`src/rtl/hbridge_deadtime_guard_pkg.sv`:
```
// hbridge_pkg: shared direction codes, channel FSM states and helpers for the H-bridge guard.
package hbridge_pkg;
    typedef logic [1:0] dir_t;
    localparam dir_t DIR_FWD = 2'b10;
    localparam dir_t DIR_REV = 2'b01;
    typedef enum logic [1:0] {
        IDLE     = 2'd0,
        DRIVE    = 2'd1,
        DEADTIME = 2'd2
    } state_t;
    function automatic logic dir_valid(input dir_t d);
        return d == DIR_FWD || d == DIR_REV;
    endfunction
endpackage

```
`src/rtl/hbridge_deadtime_guard_if.sv`:
```
// hbridge_deadtime_guard_if: controller-side pwm/direction inputs and bridge-side gate/status outputs for two motors.
interface hbridge_deadtime_guard_if
    import hbridge_pkg::*;
#(
    parameter int CNT_W = 16
);
    logic motor1_pwm;
    dir_t motor1_ctrl;
    logic motor2_pwm;
    dir_t motor2_ctrl;
    logic m1_in1, m1_in2, m1_en, m1_busy;
    logic m2_in1, m2_in2, m2_en, m2_busy;
    logic [CNT_W-1:0] m1_rev_cnt, m2_rev_cnt;
    modport master (
        output motor1_pwm, motor1_ctrl, motor2_pwm, motor2_ctrl,
        input  m1_in1, m1_in2, m1_en, m1_busy, m1_rev_cnt,
        input  m2_in1, m2_in2, m2_en, m2_busy, m2_rev_cnt
    );
    modport slave (
        input  motor1_pwm, motor1_ctrl, motor2_pwm, motor2_ctrl,
        output m1_in1, m1_in2, m1_en, m1_busy, m1_rev_cnt,
        output m2_in1, m2_in2, m2_en, m2_busy, m2_rev_cnt
    );
endinterface

```
`src/rtl/hbridge_channel_guard.sv`:
```
// hbridge_channel_guard: one bridge channel -- input staging, dead-time FSM, dead-time counter and
// saturating reversal counter; gates are registered from the next state so they never glitch.
module hbridge_channel_guard
    import hbridge_pkg::*;
#(
    parameter int DEAD_CYCLES = 1000,
    parameter int CNT_W = 16
) (
    input  logic             PCLK,
    input  logic             PRESET,
    input  logic             pwm,
    input  dir_t             ctrl,
    output logic             in1,
    output logic             in2,
    output logic             en,
    output logic             busy,
    output logic [CNT_W-1:0] rev_cnt
);
    localparam logic [CNT_W-1:0] DEAD = CNT_W'(DEAD_CYCLES);
    logic pwm_q, first_q, valid, differs, reload;
    dir_t ctrl_q, dir_q, dir_n;
    state_t state, state_n;
    logic [CNT_W-1:0] cnt;
    always_comb begin
        valid = dir_valid(ctrl_q);
        differs = valid && ctrl_q != dir_q;
        reload = differs && (state != IDLE || !first_q);
        dir_n = valid ? ctrl_q : dir_q;
        state_n = !valid ? IDLE : reload ? DEADTIME :
                  (state == DEADTIME && cnt != CNT_W'(1)) ? DEADTIME : DRIVE;
    end
    // Staging regs clear under reset so the first command after release still takes two edges.
    always_ff @(posedge PCLK) begin
        if (PRESET) begin
            pwm_q   <= 1'b0;
            ctrl_q  <= 2'b00;
            state   <= IDLE;
            dir_q   <= DIR_FWD;
            cnt     <= '0;
            rev_cnt <= '0;
            first_q <= 1'b1;
            in1     <= 1'b0;
            in2     <= 1'b0;
            en      <= 1'b0;
            busy    <= 1'b0;
        end else begin
            pwm_q  <= pwm;
            ctrl_q <= ctrl;
            state  <= state_n;
            dir_q  <= dir_n;
            if (reload)
                cnt <= DEAD;
            else if (state == DEADTIME)
                cnt <= cnt - CNT_W'(1);
            if (reload && !(&rev_cnt))
                rev_cnt <= rev_cnt + CNT_W'(1);
            if (state == IDLE && state_n == DRIVE)
                first_q <= 1'b0;
            in1  <= state_n == DRIVE && dir_n[1];
            in2  <= state_n == DRIVE && dir_n[0];
            en   <= state_n == DRIVE && pwm_q;
            busy <= state_n == DEADTIME;
        end
    end
    assert property (@(posedge PCLK) !(in1 && in2));
endmodule

```
`src/rtl/hbridge_deadtime_guard.sv`:
```
// hbridge_deadtime_guard: two independent dead-time guarded H-bridge channels between the
// motor controller and the bridge pins.
module hbridge_deadtime_guard #(
    parameter int DEAD_CYCLES = 1000,
    parameter int CNT_W = 16
) (
    input logic                     PCLK,
    input logic                     PRESET,
    hbridge_deadtime_guard_if.slave bus
);
    hbridge_channel_guard #(.DEAD_CYCLES(DEAD_CYCLES), .CNT_W(CNT_W)) u_m1 (
        .PCLK    (PCLK),
        .PRESET  (PRESET),
        .pwm     (bus.motor1_pwm),
        .ctrl    (bus.motor1_ctrl),
        .in1     (bus.m1_in1),
        .in2     (bus.m1_in2),
        .en      (bus.m1_en),
        .busy    (bus.m1_busy),
        .rev_cnt (bus.m1_rev_cnt)
    );
    hbridge_channel_guard #(.DEAD_CYCLES(DEAD_CYCLES), .CNT_W(CNT_W)) u_m2 (
        .PCLK    (PCLK),
        .PRESET  (PRESET),
        .pwm     (bus.motor2_pwm),
        .ctrl    (bus.motor2_ctrl),
        .in1     (bus.m2_in1),
        .in2     (bus.m2_in2),
        .en      (bus.m2_en),
        .busy    (bus.m2_busy),
        .rev_cnt (bus.m2_rev_cnt)
    );
endmodule

```
`src/flat_wrapper.sv`:
```
// flat-port wrapper written by rule: the top's interface ports become plain ports
module hbridge_deadtime_guard_flat 
#(
    parameter int DEAD_CYCLES = 1000,
    parameter int CNT_W = 16
)
  (PCLK, PRESET, bus_motor1_pwm, bus_motor1_ctrl, bus_motor2_pwm, bus_motor2_ctrl, bus_m1_in1, bus_m1_in2, bus_m1_en, bus_m1_busy, bus_m1_rev_cnt, bus_m2_in1, bus_m2_in2, bus_m2_en, bus_m2_busy, bus_m2_rev_cnt);
  hbridge_deadtime_guard_if #(.CNT_W(CNT_W)) bus_i ();
  input logic PCLK;
  input logic PRESET;
  input wire logic [$bits(bus_i.motor1_pwm)-1:0] bus_motor1_pwm;
  input wire logic [$bits(bus_i.motor1_ctrl)-1:0] bus_motor1_ctrl;
  input wire logic [$bits(bus_i.motor2_pwm)-1:0] bus_motor2_pwm;
  input wire logic [$bits(bus_i.motor2_ctrl)-1:0] bus_motor2_ctrl;
  output wire logic [$bits(bus_i.m1_in1)-1:0] bus_m1_in1;
  output wire logic [$bits(bus_i.m1_in2)-1:0] bus_m1_in2;
  output wire logic [$bits(bus_i.m1_en)-1:0] bus_m1_en;
  output wire logic [$bits(bus_i.m1_busy)-1:0] bus_m1_busy;
  output wire logic [$bits(bus_i.m1_rev_cnt)-1:0] bus_m1_rev_cnt;
  output wire logic [$bits(bus_i.m2_in1)-1:0] bus_m2_in1;
  output wire logic [$bits(bus_i.m2_in2)-1:0] bus_m2_in2;
  output wire logic [$bits(bus_i.m2_en)-1:0] bus_m2_en;
  output wire logic [$bits(bus_i.m2_busy)-1:0] bus_m2_busy;
  output wire logic [$bits(bus_i.m2_rev_cnt)-1:0] bus_m2_rev_cnt;
  assign bus_i.motor1_pwm = bus_motor1_pwm;
  assign bus_i.motor1_ctrl = bus_motor1_ctrl;
  assign bus_i.motor2_pwm = bus_motor2_pwm;
  assign bus_i.motor2_ctrl = bus_motor2_ctrl;
  assign bus_m1_in1 = bus_i.m1_in1;
  assign bus_m1_in2 = bus_i.m1_in2;
  assign bus_m1_en = bus_i.m1_en;
  assign bus_m1_busy = bus_i.m1_busy;
  assign bus_m1_rev_cnt = bus_i.m1_rev_cnt;
  assign bus_m2_in1 = bus_i.m2_in1;
  assign bus_m2_in2 = bus_i.m2_in2;
  assign bus_m2_en = bus_i.m2_en;
  assign bus_m2_busy = bus_i.m2_busy;
  assign bus_m2_rev_cnt = bus_i.m2_rev_cnt;
  hbridge_deadtime_guard #(.DEAD_CYCLES(DEAD_CYCLES), .CNT_W(CNT_W)) u_core (.PCLK(PCLK), .PRESET(PRESET), .bus(bus_i));
endmodule
```
`config.mk`:
```
export PLATFORM = ihp-sg13g2
export DESIGN_NAME = hbridge_deadtime_guard_flat
export DESIGN_NICKNAME = d
export VERILOG_FILES = /design/src/rtl/hbridge_deadtime_guard_pkg.sv /design/src/rtl/hbridge_deadtime_guard_if.sv /design/src/rtl/hbridge_channel_guard.sv /design/src/rtl/hbridge_deadtime_guard.sv /design/src/flat_wrapper.sv
export SDC_FILE = /design/constraint.sdc
export NUM_CORES = 1
export LEC_CHECK = 0
export BUFFER_PORTS_ARGS = -buffer_cell sg13g2_buf_2
export CELL_PAD_IN_SITES_DETAIL_PLACEMENT = 0
export CELL_PAD_IN_SITES_GLOBAL_PLACEMENT = 1
export CORE_MARGIN = 20
export CORE_UTILIZATION = 47
export CTS_CLUSTER_DIAMETER = 30
export DETAILED_ROUTE_END_ITERATION = 10
export PLACE_DENSITY = 0.78
export SYNTH_ARGS = -nofsm -noshare
export SYNTH_HDL_FRONTEND = slang
export SYNTH_SLANG_ARGS = --single-unit
```
`constraint.sdc`:
```
create_clock -name PCLK -period 1.7 [get_ports PCLK]
set_clock_uncertainty 0.05 [all_clocks]
set_input_delay 0.34 -clock PCLK [delete_from_list [all_inputs] [get_ports PCLK]]
set_output_delay 0.34 -clock PCLK [all_outputs]
set_load 0.01 [all_outputs]
```
==> results.cfg, run 1 <==
[cts]
hold_buffers = 0
clk_pin_slew_worst_paths_ns = 0.04
clk_latency_ns = 0.33
h-tree-depth = 4
clock-sinks = 86
root_buffer = buf_4
post-cts-setup-buffers = 0
cts_max_path_buffers = 2
cts_buffers = 17
cts_tree = done
ctsResizeCount = 0

[status]
status = finished, violations left
violations = max-fanout violations

[min_path]
holdCritPathClass = primary input to flip-flop

[setup_path]
crit_path_end_kind = flip-flop
critPathArrivalTime_ns = 1.57
critPathBufInv = 1
path_class = flip-flop to flip-flop
crit_family = simple AND/OR/NAND/NOR gates
startpoint_type = flip-flop
path_cells = nor2b_1 -> a22oi_1 -> buf_1 -> nor4_2 -> and4_1 -> nor3_1
slowest_stage = nor4_2
crit_required_ns = 1.87
crit_path_max_incr_delay_ns = 0.28
path_max_fanout = 8

[floorplanning]
rows = 33
taps = 0
start_util_pct = 48.5
core_sq_um = 15900
die_w_microns = 168
die_area_sq_um = 28300
die_h_microns = 168
ioPinCount = 48

[drt]
drt_iter0_drc = 143
postRouteAntennaNets = 0
drt-metal2-wl_microns = 6570
wirelength_microns = 11900
firstDrtPassIters = 4
route.metal3.wl_microns = 5250
route.metal4.wl_microns = 112
num_vias = 3141
avgViaCountPerCell = 5.31
drc = 0
wire_per_inst_microns = 20.2

[sta]
worst_pin_slew_ns = 0.417
holdWs_ns = 0.103
rsz0062_at_grt = false
setup_violations = 0
fin_crit_ns = 1.41
fin_crit_sh_pct = 82.7
setup_tns_ns = 0
report.final.slew_viol_count = 0
slew_headroom_pct = 83.4
timing.fmax_ghz = 0.711
worst_slack_ns = 0.293
drv_fanout = 1
finalHoldViolCount = 0

[final_layout]
nNetsFinal = 591
drive_above_1_share_pct = 13.0
area_growth_pct = 18.0
stdcell_area_sq_um = 9120
antenna_cells = 0
fillers = 857

[yosys]
synth_top_area_share_pct = 54.5
synth_area_leaders = dfrbpq_1, a21oi_1, xnor2_1
ys_seq_area_share_pct = 54.5
ys_ff_latch = 86
yosysUniqueCellTypes = 35
yosysTopAreaCell = dfrbpq_1
ys.flop_type = dfrbpq_1
syn_inst = 438
syn_area_sq_um = 7730
syn_area_per_cell_sq_um = 17.6
yosys_warnings = 1

[pwr]
peakVddDrop_mv = 5.27
leakagePower_nw = 465
power_density_nw_per_um2 = 470

[grt]
grt_antenna_before_repair = 0
grt_max_degree = 17
track_usage_pct = 5.97
grt_pass1_vias = 3262
overflow = 0
grt_pass1_wl_microns = 19600

[placement]
post-dp-hpwl_microns = 9160
port_buffers = 47
gp_congestion = 0.511
dpl_cell_area_sq_um = 8670
dp_slack_ns = 0.303

[job]
drv_cap = 0
-- power breakdown --
| group | total (mW) | internal, mW | switching, mW |
|---|---|---|---|
| clock network | 1.26 | 0.727 | 0.530 |
| logic | 0.198 | 0.0746 | 0.124 |
| registers | 2.83 | 2.80 | 0.0330 |
-- Yosys cell counts, types with 2 or more instances --
cell,n
a21o_1,4
a21oi_1,37
a21oi_2,3
a22oi_1,2
and2_1,14
and3_1,7
and4_1,10
buf_1,15
buf_2,4
buf_4,4
dfrbpq_1,86
inv_1,16
mux2_1,5
nand2_1,21
nand2b_1,11
nand3_1,13
nand3b_1,2
nand4_1,8
nor2_1,43
nor2b_1,21
nor2b_2,2
nor3_1,18
nor3_2,4
nor4_1,13
nor4_2,3
o21ai_1,21
or2_1,8
or3_1,7
or4_1,2
xnor2_1,22
xor2_1,8
-- state kept, by name (all words and copies together), names as in the netlist, 2 cells and up --
signal / count
u_core.u_m2.cnt: 16
u_core.u_m1.dir_q: 2
u_core.u_m1.cnt: 16
u_core.u_m1.rev_cnt: 16
u_core.u_m2.dir_q: 2
u_core.u_m2.rev_cnt: 16
u_core.u_m2.ctrl_q: 2
u_core.u_m1.ctrl_q: 2
-- per-layer routing --
layer | GRT usage [%] | vias up | part of all wire [%]
Metal2 | 15.1 | 1334 | 55
Metal3 | 9.44 | 28 | 44
Metal4 | 0 | 0 | 0.94
Metal1 | - | 1779 | -
Metal5 | 0 | - | 0
-- placed cells by master, fill, tap and decap left out, types with 2 or more instances in the layout --
master,n
and3_1,7
nand4_1,8
a21oi_1,37
o21ai_1,21
or4_1,2
xor2_1,8
inv_1,26
nor3_2,4
tiehi,86
or3_1,7
nand3_1,13
buf_2,47
and2_1,14
nand2b_1,11
a21o_1,4
nand3b_1,2
nor2b_2,2
nand2_1,21
and4_1,10
buf_1,18
xnor2_1,22
a22oi_1,2
mux2_1,5
nor2b_1,21
dfrbpq_1,86
nor4_1,13
nor3_1,18
nor2_1,43
buf_8,16
nor4_2,3
a21oi_2,3
or2_1,8
-- kinds of logic after synthesis --
family | synth area share (%)
other | 0.0939
AO/OA/AOI/OAI | 8.50
multiplexers | 1.17
XOR/XNOR | 5.64
AND/OR/NAND/NOR | 26.0
buffers and inverters | 4.06
flip-flops | 54.5
-- worst paths after layout --
| check | endpoint | start | cells past startpoint | slack, ns |
|---|---|---|---|---|
| max | u_core.u_m1.rev_cnt[14] | u_core.u_m1.ctrl_q[1] | 6 | 0.29 |
| min | u_core.u_m2.pwm_q | bus_motor2_pwm | 2 | 0.10 |
| max reg2reg | u_core.u_m1.rev_cnt[14] | u_core.u_m1.ctrl_q[1] | 6 | 0.29 |
| min reg2reg | u_core.u_m1.en | u_core.u_m1.pwm_q | 1 | 0.23 |
-- final cells by class --
cell class | instances | area [sq um] | area share [%]
tie cells | 86 | 624 | 6.84
inverters | 16 | 87.1 | 0.955
repair buffers | 65 | 557 | 6.11
clock buffers | 17 | 392 | 4.30
flip-flops and latches | 86 | 4210 | 46.2
multi-input cells | 311 | 3190 | 35.0
clock inverters | 10 | 54.4 | 0.597
-- through the flow --
stage          cells  power, mW  util [%]
6_report         591       4.29      57.3
5_1_grt          591       4.43      57.3
4_1_cts          591       4.32      57.3
3_5_place_dp     564       3.06      54.5
3_3_place_gp     564       3.05      54.5
2_1_floorplan    523       3.01         -
-- worst reg2reg max path: cells and delay by family (launching register included) --
family | cells | stage delay (ns)
buf+inv | 1 | 0.18
compound gates | 1 | 0.14
simple gates | 4 | 0.68
flops | 1 | 0.24
No activity file was read; power rests on OpenSTA's default activity.
==> inputs of run 2 (changes only) <==
--- a/config.mk
+++ b/config.mk
@@ -5,14 +5,15 @@
 export SDC_FILE = /design/constraint.sdc
 export NUM_CORES = 1
 export LEC_CHECK = 0
+export ABC_AREA = 1
 export BUFFER_PORTS_ARGS = -buffer_cell sg13g2_buf_2
 export CELL_PAD_IN_SITES_DETAIL_PLACEMENT = 0
 export CELL_PAD_IN_SITES_GLOBAL_PLACEMENT = 1
 export CORE_MARGIN = 20
-export CORE_UTILIZATION = 47
+export CORE_UTILIZATION = 42
 export CTS_CLUSTER_DIAMETER = 30
 export DETAILED_ROUTE_END_ITERATION = 10
-export PLACE_DENSITY = 0.78
+export PLACE_DENSITY = 0.75
 export SYNTH_ARGS = -nofsm -noshare
 export SYNTH_HDL_FRONTEND = slang
 export SYNTH_SLANG_ARGS = --single-unit
==> constraint.sdc (replaced) <==
create_clock -name PCLK -period 1.2 [get_ports PCLK]
set_clock_uncertainty 0.05 [all_clocks]
set_input_delay 0.24 -clock PCLK [delete_from_list [all_inputs] [get_ports PCLK]]
set_output_delay 0.24 -clock PCLK [all_outputs]
set_load 0.01 [all_outputs]
==> run 2 against run 1 <==
Net effect:
- critical path type unchanged
- sequential cell count is the same
- the run ends with max-fanout violations, negative setup slack unresolved
- register-to-register slack lost 0.61 ns
- worst hold slack lost 0.066 ns
- first-iteration DRC count shrank 14%
- synthesized cell count grew 14%
- critical path depth grew 5
- via count grew 27%
==> results.cfg, run 2 <==
[floorplanning]
die_area_sq_um = 30600
die_w_microns = 175
start_util_pct = 44.2
ioPinCount = 48
die_h_microns = 175
rows = 34
taps = 0
core_sq_um = 17300

[sta]
holdWs_ns = 0.0374
timing.fmax_ghz = 0.658
fin_crit_sh_pct = 127
rsz0062_at_grt = true
worst_pin_slew_ns = 0.247
slew_headroom_pct = 90.2
finalHoldViolCount = 0
drv_fanout = 1
fin_crit_ns = 1.52
setup_violations = 42
worst_slack_ns = -0.320
report.final.slew_viol_count = 0

[cts]
clk_latency_ns = 0.34
clk_pin_slew_worst_paths_ns = 0.04
cts_max_path_buffers = 2
h-tree-depth = 4
clock-sinks = 86
cts_buffers = 17
cts_tree = done
root_buffer = buf_4

[grt]
track_usage_pct = 6.84
grt_max_degree = 17
grt_antenna_before_repair = 0
overflow = 0
grt_pass1_wl_microns = 24600
grt_pass1_vias = 4142

[yosys]
yosys_warnings = 1
synth_top_cells_by_count = dfrbpq_1, nand2_1, inv_1
syn_area_sq_um = 7640
synth_area_leaders = dfrbpq_1, nand2_1, a21oi_1
syn_inst = 500
yosysMostFrequentCell = dfrbpq_1
ys.flop_type = dfrbpq_1
syn_area_per_cell_sq_um = 15.3
yosysTopAreaCell = dfrbpq_1
synth_top_area_share_pct = 55.2
yosysUniqueCellTypes = 25
ys_ff_latch = 86
ys_seq_area_share_pct = 55.2

[min_path]
whs_path_depth = 2
holdCritPathClass = primary input to flip-flop

[drt]
drc = 0
num_vias = 3986
drt_iter0_drc = 123
postRouteAntennaNets = 0
avgViaCountPerCell = 4.81
wirelength_microns = 15200
route.metal3.wl_microns = 5600
drt-metal2-wl_microns = 9250
firstDrtPassIters = 4
wire_per_inst_microns = 18.3
route.metal4.wl_microns = 300

[final_layout]
area_growth_pct = 47.1
stdcell_area_sq_um = 11200
fillers = 938
utilization_pct = 65.1
layout_common_cells = buf_1, tiehi, dfrbpq_1, buf_2, inv_1
nNetsFinal = 825
drive_above_1_share_pct = 31.0
final_common_cell = buf_1
antenna_cells = 0

[placement]
port_buffers = 47
gp_congestion = 0.481
post-dp-hpwl_microns = 10900
dpl_cell_area_sq_um = 9740
dp_slack_ns = -0.291

[job]
drv_cap = 0

[setup_path]
critPathArrivalTime_ns = 1.68
path_class = flip-flop to flip-flop
startpoint_type = flip-flop
crit_required_ns = 1.36
path_max_fanout = 8
rr_worst_depth = 11
crit_path_end_kind = flip-flop

[pwr]
leakagePower_nw = 432
finalPower_mw = 6.26
power_density_nw_per_um2 = 557
peakVddDrop_mv = 13.5

[status]
status = finished, violations left
violations = max-fanout violations, negative setup slack
run 2: critical path, stage by stage, from the launching register on:
cell	delay (ns)
dfrbpq_2	0.19
nand2_2	0.06
nor3_2	0.09
nand4_1	0.17
nor3_2	0.11
nand3_1	0.12
nor3_2	0.10
nand3_1	0.18
buf_4	0.14
nand3_1	0.07
nand2_1	0.06
nor2b_1	0.06
run 2: final timing paths:
path / from / endpoint / slack (ns)
setup reg to reg: u_core.u_m1.rev_cnt[1] / u_core.u_m1.rev_cnt[7] / -0.32
hold reg to reg: u_core.u_m1.pwm_q / u_core.u_m1.en / 0.21
hold / removal: PRESET / u_core.u_m1.ctrl_q[1] / 0.04
setup / recovery: u_core.u_m1.rev_cnt[1] / u_core.u_m1.rev_cnt[7] / -0.32
run 2: area by class of cell:
class / instances / area, sq um / share of cell area (%)
Clock inverter: 10 / 54.4 / 0.484
Inverter: 72 / 439 / 3.91
Timing Repair Buffer: 227 / 2060 / 18.3
Sequential cell: 86 / 4240 / 37.8
Tie cell: 86 / 624 / 5.55
Multi-Input combinational cell: 327 / 3400 / 30.2
Clock buffer: 21 / 421 / 3.75
run 2: where the power goes:
part,internal (mW),total [mW],switching [mW]
sequential,3.96,3.99,0.0280
clock,1.07,1.85,0.780
combinational,0.184,0.422,0.238
total,5.22,6.26,1.05
run 2: metal layers:
layer | global-route usage (%) | share of wire (%)
Metal5 | 0 | 0
Metal4 | 0 | 2.0
Metal3 | 9.41 | 37
Metal2 | 19.1 | 61
run 2: logic make-up (layout without fill, tap and decap cells):
logic type                Yosys count  after routing  share of synthesized area [%]
buffers and inverters              86            330                           6.84
and+or+nand+nor                   238            238                           26.0
other                               1             86                         0.0950
AOI/OAI and AO/OA                  73             73                           8.84
DFF                                86             86                           55.2
xor gates and xnor gates           16             16                           3.04
run 2: per-stage QoR:
| stage | setup TNS [ns] | std cells |
|---|---|---|
| after floorplan | -9.02 | 585 |
| after global placement | -7.80 | 753 |
| after detailed placement | -10.54 | 753 |
| after CTS | -10.88 | 831 |
| after global routing | -16.02 | 829 |
| final | -10.27 | 829 |
run 2: repair_timing:
action / 4_1_cts / 5_1_grt
hold buffers: 5 / 1
resized for setup: 68 / 80
endpoints found under the hold margin: 5 / 1
setup buffers: 50 / 26
setup endpoints to repair: 66 / 74
pin swaps: 32 / 31
==> inputs of run 3 (changes only) <==
--- a/config.mk
+++ b/config.mk
@@ -9,7 +9,6 @@
 export BUFFER_PORTS_ARGS = -buffer_cell sg13g2_buf_2
 export CELL_PAD_IN_SITES_DETAIL_PLACEMENT = 0
 export CELL_PAD_IN_SITES_GLOBAL_PLACEMENT = 1
-export CORE_MARGIN = 20
 export CORE_UTILIZATION = 42
 export CTS_CLUSTER_DIAMETER = 30
 export DETAILED_ROUTE_END_ITERATION = 10
==> run 3 against run 2 <==
Net effect:
- the run still ends with max-fanout violations, negative setup slack unresolved
- sequential share of layout area decreased by 0.99 points
- design area increased by 2.6%
- critical path depth rose by 1
- via count rose by 2.9%
- sequential power is essentially flat
- clock power hardly changed
- combinational power up 6.2%
- critical endpoint is now u_core.u_m2.rev_cnt[2]
- largest power group unchanged
- highest routed layer unchanged
==> results.cfg, run 3 (same netlist as run 2, synthesis figures left out) <==
[status]
status = finished, violations left
violations = max-fanout violations, negative setup slack

[drt]
drt-metal2-wl_microns = 9690
drc = 0
num_vias = 4103
wire_per_inst_microns = 18.2
drt_iter0_drc = 186
wirelength_microns = 15400
postRouteAntennaNets = 0
route.metal3.wl_microns = 5450
route.metal4.wl_microns = 255
avgViaCountPerCell = 4.86
firstDrtPassIters = 4

[grt]
overflow = 0
grt_pass1_wl_microns = 24500
grt_max_degree = 17
grt_pass1_vias = 4135
grt_antenna_before_repair = 0
track_usage_pct = 7.24

[sta]
slew_headroom_pct = 90.1
timing.fmax_ghz = 0.658
fin_crit_sh_pct = 127
fin_crit_ns = 1.52
drv_fanout = 1
rsz0062_at_grt = true
report.final.slew_viol_count = 0
worst_slack_ns = -0.319
setup_violations = 49
setup_tns_ns = -9.92
holdWs_ns = 0.0549
worst_pin_slew_ns = 0.248
finalHoldViolCount = 0

[final_layout]
drive_above_1_share_pct = 33.3
stdcell_area_sq_um = 11500
antenna_cells = 0
utilization_pct = 64.8
final_common_cell = buf_1
nNetsFinal = 840
area_growth_pct = 50.9
layout_common_cells = buf_1, tiehi, dfrbpq_1, buf_2, inv_1

[cts]
cts_tree = done
clock-sinks = 86
clk_latency_ns = 0.34
cts_max_path_buffers = 2
cts_buffers = 17
clk_pin_slew_worst_paths_ns = 0.04
root_buffer = buf_4
h-tree-depth = 4

[placement]
gp_congestion = 0.465
port_buffers = 47
dpl_cell_area_sq_um = 9770
post-dp-hpwl_microns = 10600
dp_slack_ns = -0.340

[pwr]
pwr-share-clk_pct = 29.6
leakagePower_nw = 454
p_sw_mw = 1.07
netSwitchingFraction_pct = 16.9
pwr-share-comb_pct = 7.1
p_int_mw = 5.24
peakVddDrop_mv = 20.5
p_seq_share_pct = 63.3
power_density_nw_per_um2 = 547

[floorplanning]
die_h_microns = 170
start_util_pct = 43.0
die_w_microns = 170
ioPinCount = 48
core_sq_um = 17800
rows = 35
die_area_sq_um = 28900
taps = 0

[setup_path]
crit_required_ns = 1.36
startpoint_type = flip-flop
critPathArrivalTime_ns = 1.68
path_class = flip-flop to flip-flop
path_max_fanout = 8
crit_path_end_kind = flip-flop

[min_path]
holdCritPathClass = primary input to flip-flop

[job]
drv_cap = 0
[run 3: changes by cell type in the layout (fill, tap and decap cells not counted), moves of 3 or more]
cell,before,now
buf_1,145,150
nor2_1,33,30
a21oi_2,24,34
nor2_2,31,34
buf_2,63,69
a21oi_1,34,24
[run 3: path summary, 6_finish.rpt]
path                            cells past startpoint  slack [ns]                    from                     end
worst max register to register                     12       -0.32  u_core.u_m2.rev_cnt[0]  u_core.u_m2.rev_cnt[2]
worst min-delay path                                2        0.05                  PRESET    u_core.u_m1.dir_q[0]
worst max-delay path                               12       -0.32  u_core.u_m2.rev_cnt[0]  u_core.u_m2.rev_cnt[2]
worst min register to register                      1        0.22       u_core.u_m2.pwm_q          u_core.u_m2.en
[run 3: stage by stage]
step,total power [mW],cells
final,6.31,845
after global routing,6.54,845
after CTS,6.29,849
after detailed placement,4.36,754
after global placement,4.35,754
after floorplan,4.22,585
[run 3: layout make-up]
type	count	area, sq um
Inverter	72	454
Clock buffer	22	428
Timing Repair Buffer	242	2260
Clock inverter	10	54.4
Multi-Input combinational cell	327	3470
Fill cell	951	6250
Sequential cell	86	4240
Tie cell	86	624
[run 3: timing repair]
item,4_1_cts,5_1_grt
endpoints found under the hold margin,6,0
resized for setup,81,97
setup endpoints to repair,68,74
hold buffers,6,0
pin swaps,38,41
setup buffers,63,22
[run 3: power groups by stage]
stage / clock (mW) / sequential, mW / combinational (mW)
floorplan: 0 / 4.03 / 0.185
global placement: 0 / 4.03 / 0.320
detailed placement: 0 / 4.03 / 0.324
CTS: 1.92 / 3.99 / 0.383
global route: 2.05 / 4.00 / 0.499
finish: 1.87 / 4.00 / 0.448
[run 3: layer usage]
metal,up-vias,part of all wire [%],track usage [%]
Metal5,-,0,0
Metal2,1773,63,20.2
Metal1,2270,-,-
Metal3,60,35,9.89
Metal4,0,1.7,0.0791
[run 3: worst max-delay path: stages, from the launching register on]
cell,delay (ns)
dfrbpq_2,0.19
nand2_2,0.06
nor3_2,0.11
nand4_1,0.18
nor3_2,0.10
nand3_1,0.13
nor3_2,0.10
nand3_1,0.09
buf_4,0.12
nand2_2,0.05
buf_8,0.09
nand2_2,0.05
a21oi_2,0.07
